`src/rtl/ex_div_ctrl.sv`:
```
// Sequencing controller between the EX stage and a multi-cycle iterative divider.
// Holds the pipeline while a divide runs and returns HI/LO as a one-cycle response.
module ex_div_ctrl #(
  parameter int MAX_WAIT = 40
) (
  input  logic        clk,
  input  logic        rst,
  input  logic        req_valid,
  input  logic        req_signed,
  input  logic [31:0] req_dividend,
  input  logic [31:0] req_divisor,
  input  logic        flush,
  output logic        stall,
  output logic        resp_valid,
  output logic [31:0] resp_hi,
  output logic [31:0] resp_lo,
  output logic        resp_div0,
  output logic        err,
  output logic [1:0]  div_op,
  output logic [31:0] div_dividend,
  output logic [31:0] div_divisor,
  input  logic        div_done,
  input  logic [63:0] div_result
);

  localparam logic [5:0] WD_LIMIT = 6'(MAX_WAIT);

  typedef enum logic [2:0] {
    S_IDLE,
    S_ISSUE,
    S_WAIT,
    S_DONE,
    S_DRAIN
  } state_t;

  state_t      state_reg, state_next;
  logic [31:0] dividend_reg, divisor_reg;
  logic [31:0] hi_reg, lo_reg;
  logic        signed_reg;
  logic        div0_reg;
  logic [5:0]  wd_cnt_reg;
  logic        accept;
  logic        capture;
  logic        wd_fire;
  logic        busy_state;

  assign busy_state = (state_reg == S_WAIT) || (state_reg == S_DRAIN);

  always_comb begin
    state_next = state_reg;
    stall      = 1'b0;
    resp_valid = 1'b0;
    err        = 1'b0;
    div_op     = 2'b00;
    accept     = 1'b0;
    capture    = 1'b0;
    // The divider cannot be aborted, so a missing done is the only way out of WAIT/DRAIN.
    wd_fire    = busy_state && !div_done && (wd_cnt_reg == WD_LIMIT);

    case (state_reg)
      S_IDLE: begin
        if (req_valid && !flush) begin
          accept     = 1'b1;
          stall      = 1'b1;
          state_next = S_ISSUE;
        end
      end
      S_ISSUE: begin
        // div_done is still high from the previous idle period and is ignored here.
        stall      = 1'b1;
        div_op     = signed_reg ? 2'b10 : 2'b01;
        state_next = flush ? S_DRAIN : S_WAIT;
      end
      S_WAIT: begin
        stall = 1'b1;
        if (wd_fire) begin
          err        = 1'b1;
          state_next = S_IDLE;
        end else if (div_done) begin
          capture    = 1'b1;
          state_next = S_DONE;
        end else if (flush) begin
          state_next = S_DRAIN;
        end
      end
      S_DONE: begin
        resp_valid = !flush;
        state_next = S_IDLE;
      end
      S_DRAIN: begin
        stall = req_valid;
        if (wd_fire) begin
          err        = 1'b1;
          state_next = S_IDLE;
        end else if (div_done) begin
          state_next = S_IDLE;
        end
      end
      default: begin
        state_next = S_IDLE;
      end
    endcase
  end

  always_ff @(posedge clk) begin
    if (!rst) begin
      state_reg    <= S_IDLE;
      dividend_reg <= 32'd0;
      divisor_reg  <= 32'd0;
      signed_reg   <= 1'b0;
      div0_reg     <= 1'b0;
      hi_reg       <= 32'd0;
      lo_reg       <= 32'd0;
      wd_cnt_reg   <= 6'd0;
    end else begin
      state_reg <= state_next;
      if (accept) begin
        dividend_reg <= req_dividend;
        divisor_reg  <= req_divisor;
        signed_reg   <= req_signed;
        div0_reg     <= (req_divisor == 32'd0);
        wd_cnt_reg   <= 6'd0;
      end else if (busy_state) begin
        wd_cnt_reg <= wd_cnt_reg + 6'd1;
      end
      if (capture) begin
        hi_reg <= div_result[63:32];
        lo_reg <= div_result[31:0];
      end
    end
  end

  assign resp_hi      = hi_reg;
  assign resp_lo      = lo_reg;
  assign resp_div0    = div0_reg;
  assign div_dividend = dividend_reg;
  assign div_divisor  = divisor_reg;

endmodule

```
`config.mk`:
```
export PLATFORM = ihp-sg13g2
export DESIGN_NAME = ex_div_ctrl
export DESIGN_NICKNAME = d
export VERILOG_FILES = /design/src/rtl/ex_div_ctrl.sv
export SDC_FILE = /design/constraint.sdc
export NUM_CORES = 1
export LEC_CHECK = 0
export BUFFER_PORTS_ARGS = -buffer_cell sg13g2_buf_2
export CORE_MARGIN = 20
export CORE_UTILIZATION = 51
export CTS_BUF_LIST = sg13g2_buf_4
export DETAILED_ROUTE_END_ITERATION = 6
export GPL_TIMING_DRIVEN = 0
export PLACE_DENSITY = 0.91
export SLEW_MARGIN = 10
export SYNTH_ARGS = -nofsm -noshare
export SYNTH_HDL_FRONTEND = slang
export SYNTH_SLANG_ARGS = --single-unit
```
`constraint.sdc`:
```
create_clock -name clk -period 1.23 [get_ports clk]
set_input_delay 0.0615 -clock clk [delete_from_list [all_inputs] [get_ports clk]]
set_output_delay 0.0615 -clock clk [all_outputs]
set_load 0.005 [all_outputs]
```
`ihp-sg13g2_excerpts/config.mk`:
```
# Excerpt of ihp-sg13g2/config.mk
# A value set with ?= is a default, which the design's own settings replace.
export DONT_USE_CELLS += \
sg13g2_lgcp_1 \
sg13g2_sighold \
sg13g2_slgcp_1 \
sg13g2_dfrbp_2
export CORE_MARGIN ?= 17.5
export PLACE_DENSITY ?= 0.65
export MIN_ROUTING_LAYER    ?= Metal2
export MAX_ROUTING_LAYER    ?= Metal5
```
`ihp-sg13g2_excerpts/tech.lef`:
```
# Excerpt of ihp-sg13g2/lef/sg13g2_tech.lef
LAYER Metal1
  TYPE ROUTING ;
  DIRECTION HORIZONTAL ;
  PITCH 0.42 ;
  WIDTH 0.16 ;
END Metal1
LAYER Metal2
  TYPE ROUTING ;
  DIRECTION VERTICAL ;
  PITCH 0.48 ;
  WIDTH 0.20 ;
END Metal2
LAYER Metal3
  TYPE ROUTING ;
  DIRECTION HORIZONTAL ;
  PITCH 0.42 ;
  WIDTH 0.20 ;
END Metal3
LAYER Metal4
  TYPE ROUTING ;
  DIRECTION VERTICAL ;
  PITCH 0.48 ;
  WIDTH 0.20 ;
END Metal4
LAYER Metal5
  TYPE ROUTING ;
  DIRECTION HORIZONTAL ;
  PITCH 0.42 ;
  WIDTH 0.20 ;
END Metal5
# Excerpt of ihp-sg13g2/lef/sg13g2_stdcell.lef
SITE CoreSite
  CLASS CORE ;
  SIZE 0.48 BY 3.78 ;
END CoreSite
```
`ihp-sg13g2_excerpts/setRC.tcl`:
```
# Excerpt of ihp-sg13g2/setRC.tcl
# Resistance in kohm and capacitance in pF, per um of wire. Final timing uses extracted values instead.
set_layer_rc -layer Metal2 -resistance 2.53519E-03 -capacitance 1.69121E-04
set_layer_rc -layer Metal3 -resistance 1.54329E-03 -capacitance 1.82832E-04
set_layer_rc -layer Metal4 -resistance 6.31424E-04 -capacitance 1.66454E-04
set_layer_rc -layer Metal5 -resistance 6.84051E-04 -capacitance 8.57431E-05
set_wire_rc -signal -resistance 2.07259E-03 -capacitance 1.73072E-04
set_wire_rc -clock -resistance 2.48603E-03 -capacitance 1.44812E-04
```
`ihp-sg13g2_excerpts/cells.lib`:
```
/* Excerpt of the cell library that the flow read, with its values unchanged. It holds, for a
   selection of cell families, the type with the most total area after synthesis of the first run.
   It also covers part of the worst setup path after synthesis of the first run. Delay tables are
   given for some arcs of that path. Where several tables fit an arc's edges, the slowest sets its
   delay; tables that set no delay on this path are left out. Other cells, attributes and tables are
   omitted. */
/* ihp-sg13g2/lib/sg13g2_stdcell_typ_1p20V_25C.lib */
library (sg13g2_stdcell_typ_1p20V_25C) {
  delay_model : table_lookup;
  capacitive_load_unit (1,pf);
  leakage_power_unit : "1pW";
  time_unit : "1ns";
  voltage_unit : "1V";
  nom_temperature : 25;
  nom_voltage : 1.2;
  operating_conditions (sg13g2_stdcell_typ_1p20V_25C) {
    process : 1;
    temperature : 25;
    voltage : 1.2;
  }
  lu_table_template (TIMING_DELAY_7x7ds1) {
    variable_1 : input_net_transition;
    variable_2 : total_output_net_capacitance;
  }
  cell (sg13g2_a21oi_1) {
    area : 9.072;
    cell_leakage_power : 114.477;
    pin (Y) {
      direction : "output";
      function : "!((A1*A2)+B1)";
    }
    pin (A1) {
      direction : "input";
      capacitance : 0.00301392;
      rise_capacitance : 0.00298592;
      fall_capacitance : 0.00304192;
    }
    pin (A2) {
      direction : "input";
      capacitance : 0.00304949;
      rise_capacitance : 0.00309582;
      fall_capacitance : 0.00300316;
    }
    pin (B1) {
      direction : "input";
      capacitance : 0.00287829;
      rise_capacitance : 0.0029488;
      fall_capacitance : 0.00280779;
    }
  }
  cell (sg13g2_and2_1) {
    area : 9.072;
    cell_leakage_power : 137.61;
    pin (X) {
      direction : "output";
      function : "(A*B)";
    }
    pin (A) {
      direction : "input";
      capacitance : 0.00254256;
      rise_capacitance : 0.00254437;
      fall_capacitance : 0.00254074;
    }
    pin (B) {
      direction : "input";
      capacitance : 0.00253612;
      rise_capacitance : 0.0025895;
      fall_capacitance : 0.00248274;
    }
  }
  cell (sg13g2_buf_8) {
    area : 23.5872;
    pin (X) {
      direction : "output";
      function : "A";
      timing () {
        related_pin : "A";
        timing_sense : positive_unate;
        timing_type : combinational;
        cell_fall (TIMING_DELAY_7x7ds1) {
          index_1 ("0.0186, 0.0966, 0.174, 0.3294, 0.6408, 1.263, 2.5074");
          index_2 ("0.001, 0.1872, 0.312, 0.5184, 0.864, 1.44, 2.4");
          values ( \
            "0.0630408, 0.128584, 0.164302, 0.222447, 0.319423, 0.480942, 0.749679", \
            "0.100198, 0.166951, 0.202729, 0.260967, 0.357986, 0.519298, 0.787991", \
            "0.124937, 0.193854, 0.229647, 0.287936, 0.384826, 0.546217, 0.814808", \
            "0.160674, 0.234479, 0.270332, 0.328381, 0.425315, 0.58644, 0.855168", \
            "0.209615, 0.292884, 0.329405, 0.386781, 0.483137, 0.643491, 0.912004", \
            "0.270826, 0.368124, 0.405768, 0.465241, 0.5607, 0.720198, 0.98756", \
            "0.347584, 0.465706, 0.509064, 0.569767, 0.666411, 0.82741, 1.09411" \
          );
        }
      }
    }
    pin (A) {
      direction : "input";
      capacitance : 0.00856578;
      rise_capacitance : 0.00870885;
      fall_capacitance : 0.00842272;
    }
  }
  cell (sg13g2_dfrbpq_1) {
    area : 48.9888;
    cell_leakage_power : 510.516;
    pin (Q) {
      direction : "output";
      function : "IQ";
    }
    pin (CLK) {
      direction : "input";
      capacitance : 0.00276968;
      rise_capacitance : 0.00296935;
      fall_capacitance : 0.00253673;
    }
    pin (D) {
      direction : "input";
      capacitance : 0.00141962;
      rise_capacitance : 0.00140953;
      fall_capacitance : 0.00142972;
    }
    pin (RESET_B) {
      direction : "input";
      capacitance : 0.00508666;
      rise_capacitance : 0.00509659;
      fall_capacitance : 0.00507838;
    }
    ff (IQ,IQN) {
      clear : "RESET_B'";
      clocked_on : "CLK";
      next_state : "D";
    }
  }
  cell (sg13g2_mux2_1) {
    area : 18.144;
    cell_leakage_power : 246.339;
    pin (X) {
      direction : "output";
      function : "(!S*A0)+(S*A1)";
      timing () {
        related_pin : "S";
        timing_sense : negative_unate;
        timing_type : combinational;
        when : "(A0 * !A1)";
        cell_rise (TIMING_DELAY_7x7ds1) {
          index_1 ("0.0186, 0.0966, 0.174, 0.3294, 0.6408, 1.263, 2.5074");
          index_2 ("0.001, 0.0234, 0.039, 0.0648, 0.108, 0.18, 0.3");
          values ( \
            "0.115562, 0.184804, 0.228487, 0.300162, 0.420002, 0.619189, 0.950864", \
            "0.148863, 0.218209, 0.261906, 0.333675, 0.453421, 0.652689, 0.984593", \
            "0.169573, 0.238893, 0.282511, 0.354227, 0.473924, 0.673092, 1.00505", \
            "0.198968, 0.268352, 0.312032, 0.383808, 0.503451, 0.702602, 1.03451", \
            "0.239616, 0.309238, 0.352924, 0.424786, 0.544443, 0.743686, 1.07545", \
            "0.291374, 0.361519, 0.405289, 0.477068, 0.596893, 0.796155, 1.12786", \
            "0.354329, 0.426147, 0.46997, 0.541779, 0.661602, 0.861093, 1.19323" \
          );
        }
      }
    }
    pin (A0) {
      direction : "input";
      capacitance : 0.00278055;
      rise_capacitance : 0.00282301;
      fall_capacitance : 0.00273808;
    }
    pin (A1) {
      direction : "input";
      capacitance : 0.00288461;
      rise_capacitance : 0.0029269;
      fall_capacitance : 0.00284232;
    }
    pin (S) {
      direction : "input";
      capacitance : 0.00505031;
      rise_capacitance : 0.00509659;
      fall_capacitance : 0.00500403;
    }
  }
  cell (sg13g2_nand2b_1) {
    area : 9.072;
    cell_leakage_power : 128.618;
    pin (Y) {
      direction : "output";
      function : "!(!A_N*B)";
    }
    pin (A_N) {
      direction : "input";
      capacitance : 0.00224218;
      rise_capacitance : 0.0022721;
      fall_capacitance : 0.00221226;
    }
    pin (B) {
      direction : "input";
      capacitance : 0.00302537;
      rise_capacitance : 0.00314371;
      fall_capacitance : 0.00290704;
    }
  }
}
```
======== Cells and area after synthesis of the first run, for the excerpt's cell types ========
cells by type
  cell type         count  total area (µm²)
  dfrbpq_1          139    6,809.4
  mux2_1            61     1,106.8
  a21oi_1           70     635.0
  nand2b_1          69     626.0
  and2_1            65     589.7
  buf_8             9      212.3
  other types (27)  170    1,807.1
  total             583    11,786.3

======== Slew, load and delay along the worst setup path after synthesis of the first run ========
No wires, ideal clock.
launch
  kind .................................... register to register
  clock arrival at the launching flip-flop .. 0.0000 ns
arc by arc
  cell type  arc       transitions   slew at the input (ns)  output load (pF)  arc delay (ns)  output arrival (ns)
  dfrbpq_1   CLK to Q  rise to fall  0.0000                  0.0168            0.1839          0.1839
  buf_16     A to X    fall to fall  0.0597                  0.0359            0.0889          0.2728
  nor2b_2    A to Y    fall to rise  0.0240                  0.0091            0.0566          0.3294
  nand3_1    C to Y    rise to fall  0.0569                  0.0084            0.1155          0.4449
  buf_8      A to X    fall to fall  0.0945                  0.1206            0.1420          0.5869
  buf_16     A to X    fall to fall  0.0613                  0.0500            0.0922          0.6791
  mux2_1     S to X    fall to rise  0.0266                  0.0026            0.1239          0.8030
  and2_1     B to X    rise to rise  0.0313                  0.0014            0.0772          0.8802
at the end point
  arrival ................................. 0.8802 ns
  data required time ...................... 1.1132 ns
  setup slack ............................. 0.2330 ns

==> run summary, run 1 <==
TritonCTS sink count: 139
Synth Area per Inst: 20.2 um2
Setup CP Type: input port to flip-flop
status: finished, violations left
Worst-path clk slew: 0.04 ns
IO Port Bufs: 266
sequential area share after synthesis: 57.8%
Crit-path slowest cell: dlygate4sd3_1
Clock Skew: 0.0173 ns
final hold vios: 0
final hold slack: 0.0681 ns
Metal3 Wirelength: 15.4 mm
Slew Viols, Final: 0
routed len/inst: 34.3 um
setup TNS: -0.102 ns
fraction of layout cells with a size suffix above 1: 34.9%
max_cap viols: 0
Die Ht: 192 um
largest net degree at the start of global routing: 17
Syn-to-layout area delta: 64.0%
Mapped Area: 0.0118 mm2
Max Clk Rate: 795 MHz
max-fanout violation count: 1
clk root buf: buf_4
n_diodes: 0
Fillers: 622
worst hold path class: input port to flip-flop
cts bufs inserted: 49
drt via density: 5.80
routed wl Metal4: 4.51 mm
count of cell types in the netlist: 33
Layout Nets: 1358
Net Sw Power: 1.92 mW
Cell Chain, Critical Path: dlygate4sd3_1, buf_2, nand2b_2, nor4_2, buf_8, buf_16, buf_16, buf_16, buf_16, nand2_1, a21oi_1
measured slew at the worst slew-check pin: 0.342 ns
DRC errors left: 0
routability congestion estimate: 0.611
combinational share of power: 12.1%
Overflow after GRT: 0
TritonCTS clock tree: built
power per cell area: 539 mW/mm2
failing checks: fanout limit, setup timing
critical path's top delay family: buffers and inverters
drt total wl: 42.2 mm
Arr. time, crit path: 1.52 ns
count leader, synth: dfrbpq_1
Clk pwr share: 27.1%
dpl cells: 1025
Max transition margin: 86.4%
die area: 0.0369 mm2
Buf/Inv on CP: 7
Initial Util: 52.7%
most numerous cell on the critical path: buf_16
HPWL after detailed placement: 23.7 mm
final setup violation count: 7
Startpoint Class: input port
Flop pwr share: 60.8%
Post-synth top cells: dfrbpq_1, a21oi_1, nand2b_1
Max FO, Critical Path: 8
I/O pins: 268
Yosys reg bits: 139
crit path time final: 1.26 ns
Core Util, Final: 86.5%
internal cell power: 8.50 mW
first-pass GRT wire length: 55.7 mm
crit end category: flip-flop
setup slack after layout: -0.0274 ns
drt pass-1 iters: 5
Metal2 routed wirelength after detailed routing: 22.2 mm
Critical Path RT: 1.49 ns
initial antenna violation count: 0
fin cells: 1233
unrepaired setup endpoints after global routing: true
sw frac: 18.4%
Yosys top cell area share: 57.8%
std cell rows: 39
clock insertion delay at the later pin of the skew report: 0.40 ns
vias: 7153
n_taps: 0
gr usage total: 14.0%
Synth area leader: dfrbpq_1
DP Worst Slack: -0.541 ns
Primary FF master, synth: dfrbpq_1
CP peak stage delay: 0.38 ns
Core ar.: 0.0224 mm2
H-tree depth: 5
top cells by area, synth: dfrbpq_1, mux2_1, a21oi_1
number of nets still failing antenna checks after routing: 0
Ys Warns: 1
die width: 192 um
First DRT Iteration DRCs: 573
Mapped Cells: 583
Leakage: 407 nW
vias in the first global route: 6761
CTS Buffer Depth: 3
final worst-path cycle share: 102%
Peak supply drop: 11.5 mV
-- path summary, 6_finish.rpt --
| path | from | endpoint | slack (ns) | cells after the start |
|---|---|---|---|---|
| worst max register to register | state_reg[0] | div_divisor[14] | 0 | 9 |
| worst min-delay path | req_valid | wd_cnt_reg[0] | 0.07 | 5 |
| worst max-delay path | flush | div_divisor[14] | -0.03 | 11 |
| worst min register to register | div_dividend[22] | div_dividend[22] | 0.31 | 2 |
-- routing by layer --
layer / part of all wire, % / vias to the layer above / global-route usage (%)
Metal5: 0.22 / - / 0
Metal4: 11 / 12 / 1.75
Metal3: 36 / 491 / 18.3
Metal2: 53 / 3442 / 38.7
Metal1: - / 3208 / -
-- placed cells by master (no fill, tap or decap) --
cell and n:
buf_2 278, tiehi 139, dfrbpq_1 135, dlygate4sd3_1 133, nand2b_1 68, and2_1 65, mux2_1 61, buf_4 60
a21oi_1 49, nand2_1 44, buf_1 42, nand2_2 23, buf_16 21, a21oi_2 21, inv_1 16, nor4_1 11
nor2_1 10, buf_8 9, xnor2_1 6, nor3_1 6, o21ai_1 4, mux2_2 4, dfrbpq_2 4, nor4_2 3
nand3_1 3, and3_1 2, nor2b_2 2, nand2b_2 2, a22oi_1 2, nand4_1 2, inv_4 1, or2_1 1
inv_2 1, nor2b_1 1, or2_2 1, a21o_1 1, or4_1 1, nand3b_1 1
-- kinds of logic after synthesis --
family | synth area share [%]
AOI/OAI and AO/OA | 5.99
DFF | 57.8
and+or+nand+nor | 18.3
buffers and inverters | 7.05
xor gates and xnor gates | 0.739
muxes | 10.1
other | 0.0616
-- power groups by stage --
stage               Combinational (mW)  Clock, mW  Sequential [mW]
finish                            1.26       2.82             6.33
floorplan                        0.380          0             6.38
global placement                 0.700          0             6.38
global route                      1.32       3.05             6.33
detailed placement               0.748          0             6.39
CTS                               1.05       2.70             6.32
-- stage by stage --
stage | instance area, um2 | power (mW)
finish | 19300 | 10.4
global route | 19300 | 10.7
CTS | 18700 | 10.1
detailed placement | 15500 | 7.14
global placement | 15200 | 7.08
floorplan | 12800 | 6.76
-- what timing repair did --
item,4_1_cts,5_1_grt
gates cloned,0,0
endpoints found under the hold margin,133,0
pin swaps,4,10
setup buffers,5,13
setup endpoints to repair,137,104
resized for setup,53,77
hold buffers,133,0
-- worst register-to-register path, stage by stage, from the launching register on --
cell and delay (ns):
dfrbpq_2 0.21, buf_1 0.12, nor4_2 0.17, buf_8 0.13
buf_16 0.07, buf_16 0.08, buf_16 0.08, buf_16 0.07
nand2_1 0.08, a21oi_1 0.11
-- final cells by class --
class                   instances  area (um2)  share of cell area [%]
multi-input cells             394        4370                    22.6
tie cells                     139        1010                    5.22
plain buffers                  39         820                    4.24
clock inverters                11        59.9                   0.310
clock buffers                  49         711                    3.68
inverters                       7        45.4                   0.235
flip-flops and latches        139        6820                    35.3
repair buffers                455        5500                    28.5
Power figures use the tool's default switching activity.
==> run 2, diff against run 1 <==
- CTS_BUF_LIST: sg13g2_buf_4 -> sg13g2_buf_8
- CTS_CLUSTER_SIZE: unset -> 8
==> run 2 against run 1 <==
  * Largest cell class unchanged
  * First-iteration DRC count is 4.9% higher
  * Register-to-register slack hardly changed
  * Clock skew is 0.0064 ns lower
  * Routed wire length is 8.2% lower
  * Setup slack better by 0.019 ns
  * Fmax is 1.5% higher
  * Hold slack worse by 0.044 ns
  * The flow still finishes with violations (fanout limit, setup timing)
  * Via count is 8.2% lower
  * Total power is 15% higher
  * Critical path depth is 2 lower
  * Non-clock buffer count is 64 lower
==> run summary, run 2 (same netlist as run 1, synthesis figures left out) <==
Max transition margin: 89.4% (+3.1 points)
routability congestion estimate: 0.611 (unchanged)
Initial Util: 52.7% (unchanged)
worst hold path class: input port to flip-flop
Core ar.: 0.0224 mm2 (unchanged)
fin area: 0.0186 mm2 (-3.9%)
vias in the first global route: 6444 (-4.7%)
clk root buf: buf_8
register-to-register setup slack: -0.008 ns (about the same)
routed len/inst: 33.2 um (-3.2%)
Startpoint Class: flip-flop
largest net degree at the start of global routing: 17 (unchanged)
measured slew at the worst slew-check pin: 0.265 ns (-0.0774 ns)
Syn-to-layout area delta: 57.6%
n_diodes: 0 (unchanged)
die area: 0.0369 mm2 (unchanged)
IO Port Bufs: 266 (unchanged)
Setup CP Type: flip-flop to flip-flop
gr usage total: 13.2% (-0.87 points)
commonest non-fill, non-tap cell in the layout: buf_2
most frequent cells in the layout: buf_2, tiehi, dfrbpq_1
Layout Nets: 1294 (-4.7%)
Max Clk Rate: 808 MHz (+1.5%)
hold_sp: div_result[44]
initial antenna violation count: 0 (unchanged)
number of nets still failing antenna checks after routing: 0 (unchanged)
final setup violation count: 1 (-6)
n_taps: 0 (unchanged)
max-fanout violation count: 1 (unchanged)
power per cell area: 643 mW/mm2 (+19%)
final worst-path cycle share: 101% (-1.5 points)
I/O pins: 268 (unchanged)
Max FO, Critical Path: 8 (unchanged)
Worst-path clk slew: 0.03 ns (about the same)
DRC errors left: 0 (unchanged)
R2R cell count: 9 (unchanged)
TritonCTS clock tree: built
crit path time final: 1.24 ns (-0.0190 ns)
fin cells: 1169 (-5.2%)
vias: 6563 (-8.2%)
Die Ht: 192 um (unchanged)
first-pass GRT wire length: 52.3 mm (-6.2%)
Area after DPL: 0.0155 mm2 (unchanged)
reg2reg end: div_dividend[1]
Leakage: 434 nW (+6.6%)
crit end category: flip-flop
Arr. time, crit path: 1.39 ns (-0.13 ns)
drt total wl: 38.8 mm (-8.2%)
CTS Buffer Depth: 3 (unchanged)
Clock Skew: 0.0109 ns (-0.00636 ns)
fraction of layout cells with a size suffix above 1: 35.2% (+0.28 points)
dpl cells: 1025 (unchanged)
clock insertion delay at the later pin of the skew report: 0.31 ns (-0.09 ns)
status: finished, violations left
First DRT Iteration DRCs: 601 (+4.9%)
TritonCTS sink count: 139 (unchanged)
routed wl Metal4: 4.02 mm (-11%)
drt pass-1 iters: 4 (-1)
setup slack after layout: -0.00837 ns (+0.0190 ns)
max_cap viols: 0 (unchanged)
RR Startpoint: state_reg[2]
Slew Viols, Final: 0 (unchanged)
WHS Path Cells: 3 (-2)
Metal3 Wirelength: 14.5 mm (-5.7%)
H-tree depth: 5 (unchanged)
die width: 192 um (unchanged)
HPWL after detailed placement: 23.7 mm (unchanged)
cts bufs inserted: 49 (unchanged)
worst hold endpoint: resp_hi[12]
Peak supply drop: 7.73 mV (-33%)
Overflow after GRT: 0 (unchanged)
std cell rows: 39 (unchanged)
total power: 11.9 mW (+15%)
Metal2 routed wirelength after detailed routing: 20.2 mm (-9.1%)
Critical Path RT: 1.38 ns (-0.11 ns)
final hold vios: 0 (unchanged)
drt via density: 5.61 (-3.2%)
failing checks: fanout limit, setup timing
## run 2: through the flow
stage / hold slack [ns] / setup slack, ns / TNS [ns] / utilization (%)
floorplan: 0.151 / 0.233 / 0 / -
global placement: 0.233 / 0.162 / 0 / 68.0
detailed placement: 0.236 / -0.541 / -53.62 / 69.2
CTS: 0.000213 / 0.00162 / 0 / 81.0
global route: 0.000394 / -0.112 / -0.264 / 83.0
finish: 0.0237 / -0.00837 / -0.00837 / 83.0
## run 2: critical path: stages (launching register included)
cell	delay, ns
dfrbpq_2	0.20
buf_8	0.08
nor4_2	0.17
buf_8	0.13
buf_16	0.07
buf_16	0.08
buf_8	0.07
buf_8	0.07
nand2_1	0.06
a21oi_1	0.15
## run 2: cell type report
cell class,instances,area [um2]
buffer,40,798
clock buffer,49,1160
clock inverter,11,59.9
fill,724,3790
inverter,7,43.5
multi-input combinational,394,4300
sequential,139,6810
tie,139,1010
timing repair buffer,390,4390
## run 2: worst max path at each step
stage	end	start	slack, ns	cells after the start
2_1_floorplan	resp_hi[0]	state_reg[2]	0.23	7
3_3_place_gp	resp_lo[15]	state_reg[2]	0.16	7
3_5_place_dp	resp_lo[17]	state_reg[0]	-0.54	9
4_1_cts	div_divisor[13]	state_reg[2]	0.002	10
5_1_grt	div_dividend[1]	state_reg[2]	-0.11	9
6_report	div_dividend[1]	state_reg[2]	-0.008	9
## run 2: per-layer routing
layer | vias up | part of all wire (%) | track usage, %
Metal5 | - | 0.062 | 0
Metal4 | 4 | 10 | 1.77
Metal3 | 428 | 37 | 17.5
Metal2 | 3052 | 52 | 35.7
Metal1 | 3079 | - | -
## run 2: timing repair
action | in CTS | in global routing
hold buffers | 68 | 5
setup buffers | 8 | 5
gates resized for setup | 56 | 52
pin swaps | 4 | 8
hold endpoints to repair | 70 | 5
setup endpoints to repair | 134 | 73
## run 2: where the power goes
group,switching (mW),internal [mW]
Sequential,0.0560,6.30
Combinational,0.480,0.617
Clock,1.55,2.94
Total,2.09,9.85
==> run 3, diff against run 2 <==
- CORE_MARGIN: 20 -> 24
- GPL_TIMING_DRIVEN: 0 -> unset
==> run 3 against run 2 <==
  * Clock power is essentially flat
  * Critical endpoint is now stall
  * Final cell count shrank 1.3%
  * Routed wire length shrank 4.8%
  * Setup slack gained 0.039 ns
  * Highest routed layer unchanged
  * The run ends with fanout limit unresolved
  * Largest power group unchanged
  * Via count shrank 3.0%
  * Die area grew 8.5%
  * Global-route usage shrank 1.2 points
==> run summary, run 3 (same netlist as run 1, synthesis figures left out) <==
max_cap viols: 0 (unchanged)
IO Port Bufs: 267 (+0.38%)
n_taps: 0 (unchanged)
routability congestion estimate: 0.598 (-2.1%)
most frequent cells in the layout: buf_2, tiehi, dfrbpq_1
Max FO, Critical Path: 8 (unchanged)
power per cell area: 670 mW/mm2 (+4.3%)
Syn-to-layout area delta: 48.5%
vias in the first global route: 6390 (-0.84%)
max-fanout violation count: 1 (unchanged)
number of nets still failing antenna checks after routing: 0 (unchanged)
drt via density: 5.51 (-1.8%)
commonest non-fill, non-tap cell in the layout: buf_2
Max Clk Rate: 834 MHz (+3.3%)
Fillers: 812 (+12%)
Worst-path clk slew: 0.03 ns (about the same)
TritonCTS clock tree: built
First DRT Iteration DRCs: 527 (-12%)
H-tree depth: 5 (unchanged)
setup TNS: 0 ns (+0.00837 ns)
CTS Buffer Depth: 3 (unchanged)
final setup violation count: 0 (-1)
final hold slack: 0.0162 ns (-0.00747 ns)
cts bufs inserted: 49 (unchanged)
vias: 6363 (-3.0%)
Startpoint Class: flip-flop
Slew Viols, Final: 0 (unchanged)
Critical Path RT: 1.17 ns (-0.21 ns)
worst hold path class: input port to flip-flop
gr usage total: 12.0% (-1.2 points)
crit path time final: 1.20 ns (-0.0393 ns)
n_diodes: 0 (unchanged)
HPWL after detailed placement: 23.7 mm (about the same)
final hold vios: 0 (unchanged)
drt pass-1 iters: 5 (+1)
Layout Nets: 1279 (-1.2%)
Initial Util: 52.7% (unchanged)
status: finished, violations left
routed len/inst: 32.0 um (-3.6%)
failing checks: fanout limit
Metal3 Wirelength: 14.4 mm (-1.1%)
die width: 200 um (+4.2%)
TritonCTS sink count: 139 (unchanged)
final worst-path cycle share: 97.5% (-3.2 points)
clk root buf: buf_8
routed wl Metal4: 2.91 mm (-28%)
die area: 0.0400 mm2 (+8.5%)
Die Ht: 200 um (+4.2%)
Metal2 routed wirelength after detailed routing: 19.6 mm (-2.9%)
first-pass GRT wire length: 52.1 mm (-0.33%)
Overflow after GRT: 0 (unchanged)
fin cells: 1154 (-1.3%)
largest net degree at the start of global routing: 17 (unchanged)
I/O pins: 268 (unchanged)
unrepaired setup endpoints after global routing: true
clock insertion delay at the later pin of the skew report: 0.31 ns (about the same)
measured slew at the worst slew-check pin: 0.274 ns (+0.00968 ns)
Arr. time, crit path: 1.14 ns (-0.25 ns)
drt total wl: 36.9 mm (-4.8%)
fraction of layout cells with a size suffix above 1: 30.8% (-4.3 points)
Clock Skew: 0.0106 ns (-0.000343 ns)
Setup CP Type: flip-flop to output pin
crit end category: output pin
Core ar.: 0.0224 mm2 (unchanged)
Leakage: 469 nW (+8.1%)
initial antenna violation count: 0 (unchanged)
Max transition margin: 89.1% (-0.39 points)
Peak supply drop: 8.21 mV (+6.2%)
dpl cells: 1016 (-0.88%)
DRC errors left: 0 (unchanged)
std cell rows: 39 (unchanged)
==> run 3: final cells by class <==
type | instances | area, um2 | area share (%)
sequential | 139 | 6810 | 38.9
timing repair buffer | 415 | 4270 | 24.4
multi-input combinational | 394 | 4160 | 23.8
clock buffer | 49 | 1160 | 6.60
tie | 139 | 1010 | 5.76
clock inverter | 11 | 59.9 | 0.342
inverter | 7 | 43.5 | 0.249
==> run 3: timing repair <==
action	4_1_cts	5_1_grt
hold endpoints to repair	69	0
pin swaps	1	2
setup endpoints to repair	4	66
setup buffers	2	8
hold buffers	68	0
gates resized for setup	3	18
==> run 3: layer usage <==
layer,vias to the layer above,global-route usage (%),share of wire (%)
Metal1,3051,-,-
Metal2,2974,32.1,53
Metal3,336,16.4,39
Metal4,2,1.49,7.9
Metal5,-,0,0.0054
==> run 3: worst max-delay path, cell delays in order, from the launching register on <==
cell	delay (ns)
dfrbpq_1	0.22
buf_4	0.14
nor2b_1	0.14
a21oi_1	0.10
o21ai_1	0.12
buf_2	0.12
==> run 3: path summary, 6_finish.rpt <==
kind,from,end,slack [ns],depth (start not counted)
setup reg to reg,state_reg[1],resp_hi[2],0.04,7
setup / recovery,state_reg[2],stall,0.03,5
hold reg to reg,div_dividend[17],div_dividend[17],0.30,2
hold / removal,flush,state_reg[2],0.02,3
==> run 3: where the power goes <==
part / internal (mW) / switching, mW
Combinational: 0.486 / 0.415
Sequential: 6.30 / 0.0555
Clock: 2.94 / 1.54
==> run 3: through the flow <==
step           utilization (%)  total power, mW  setup slack [ns]  instance area [um2]
3_5_place_dp              67.1             7.07            0.0339                15000
2_1_floorplan                -             6.76             0.233                12800
6_report                  78.3             11.7            0.0310                17500
5_1_grt                   78.3             12.0           -0.0600                17500
4_1_cts                   77.6             11.6            0.0131                17400
3_3_place_gp              67.1             7.05            0.0714                15000
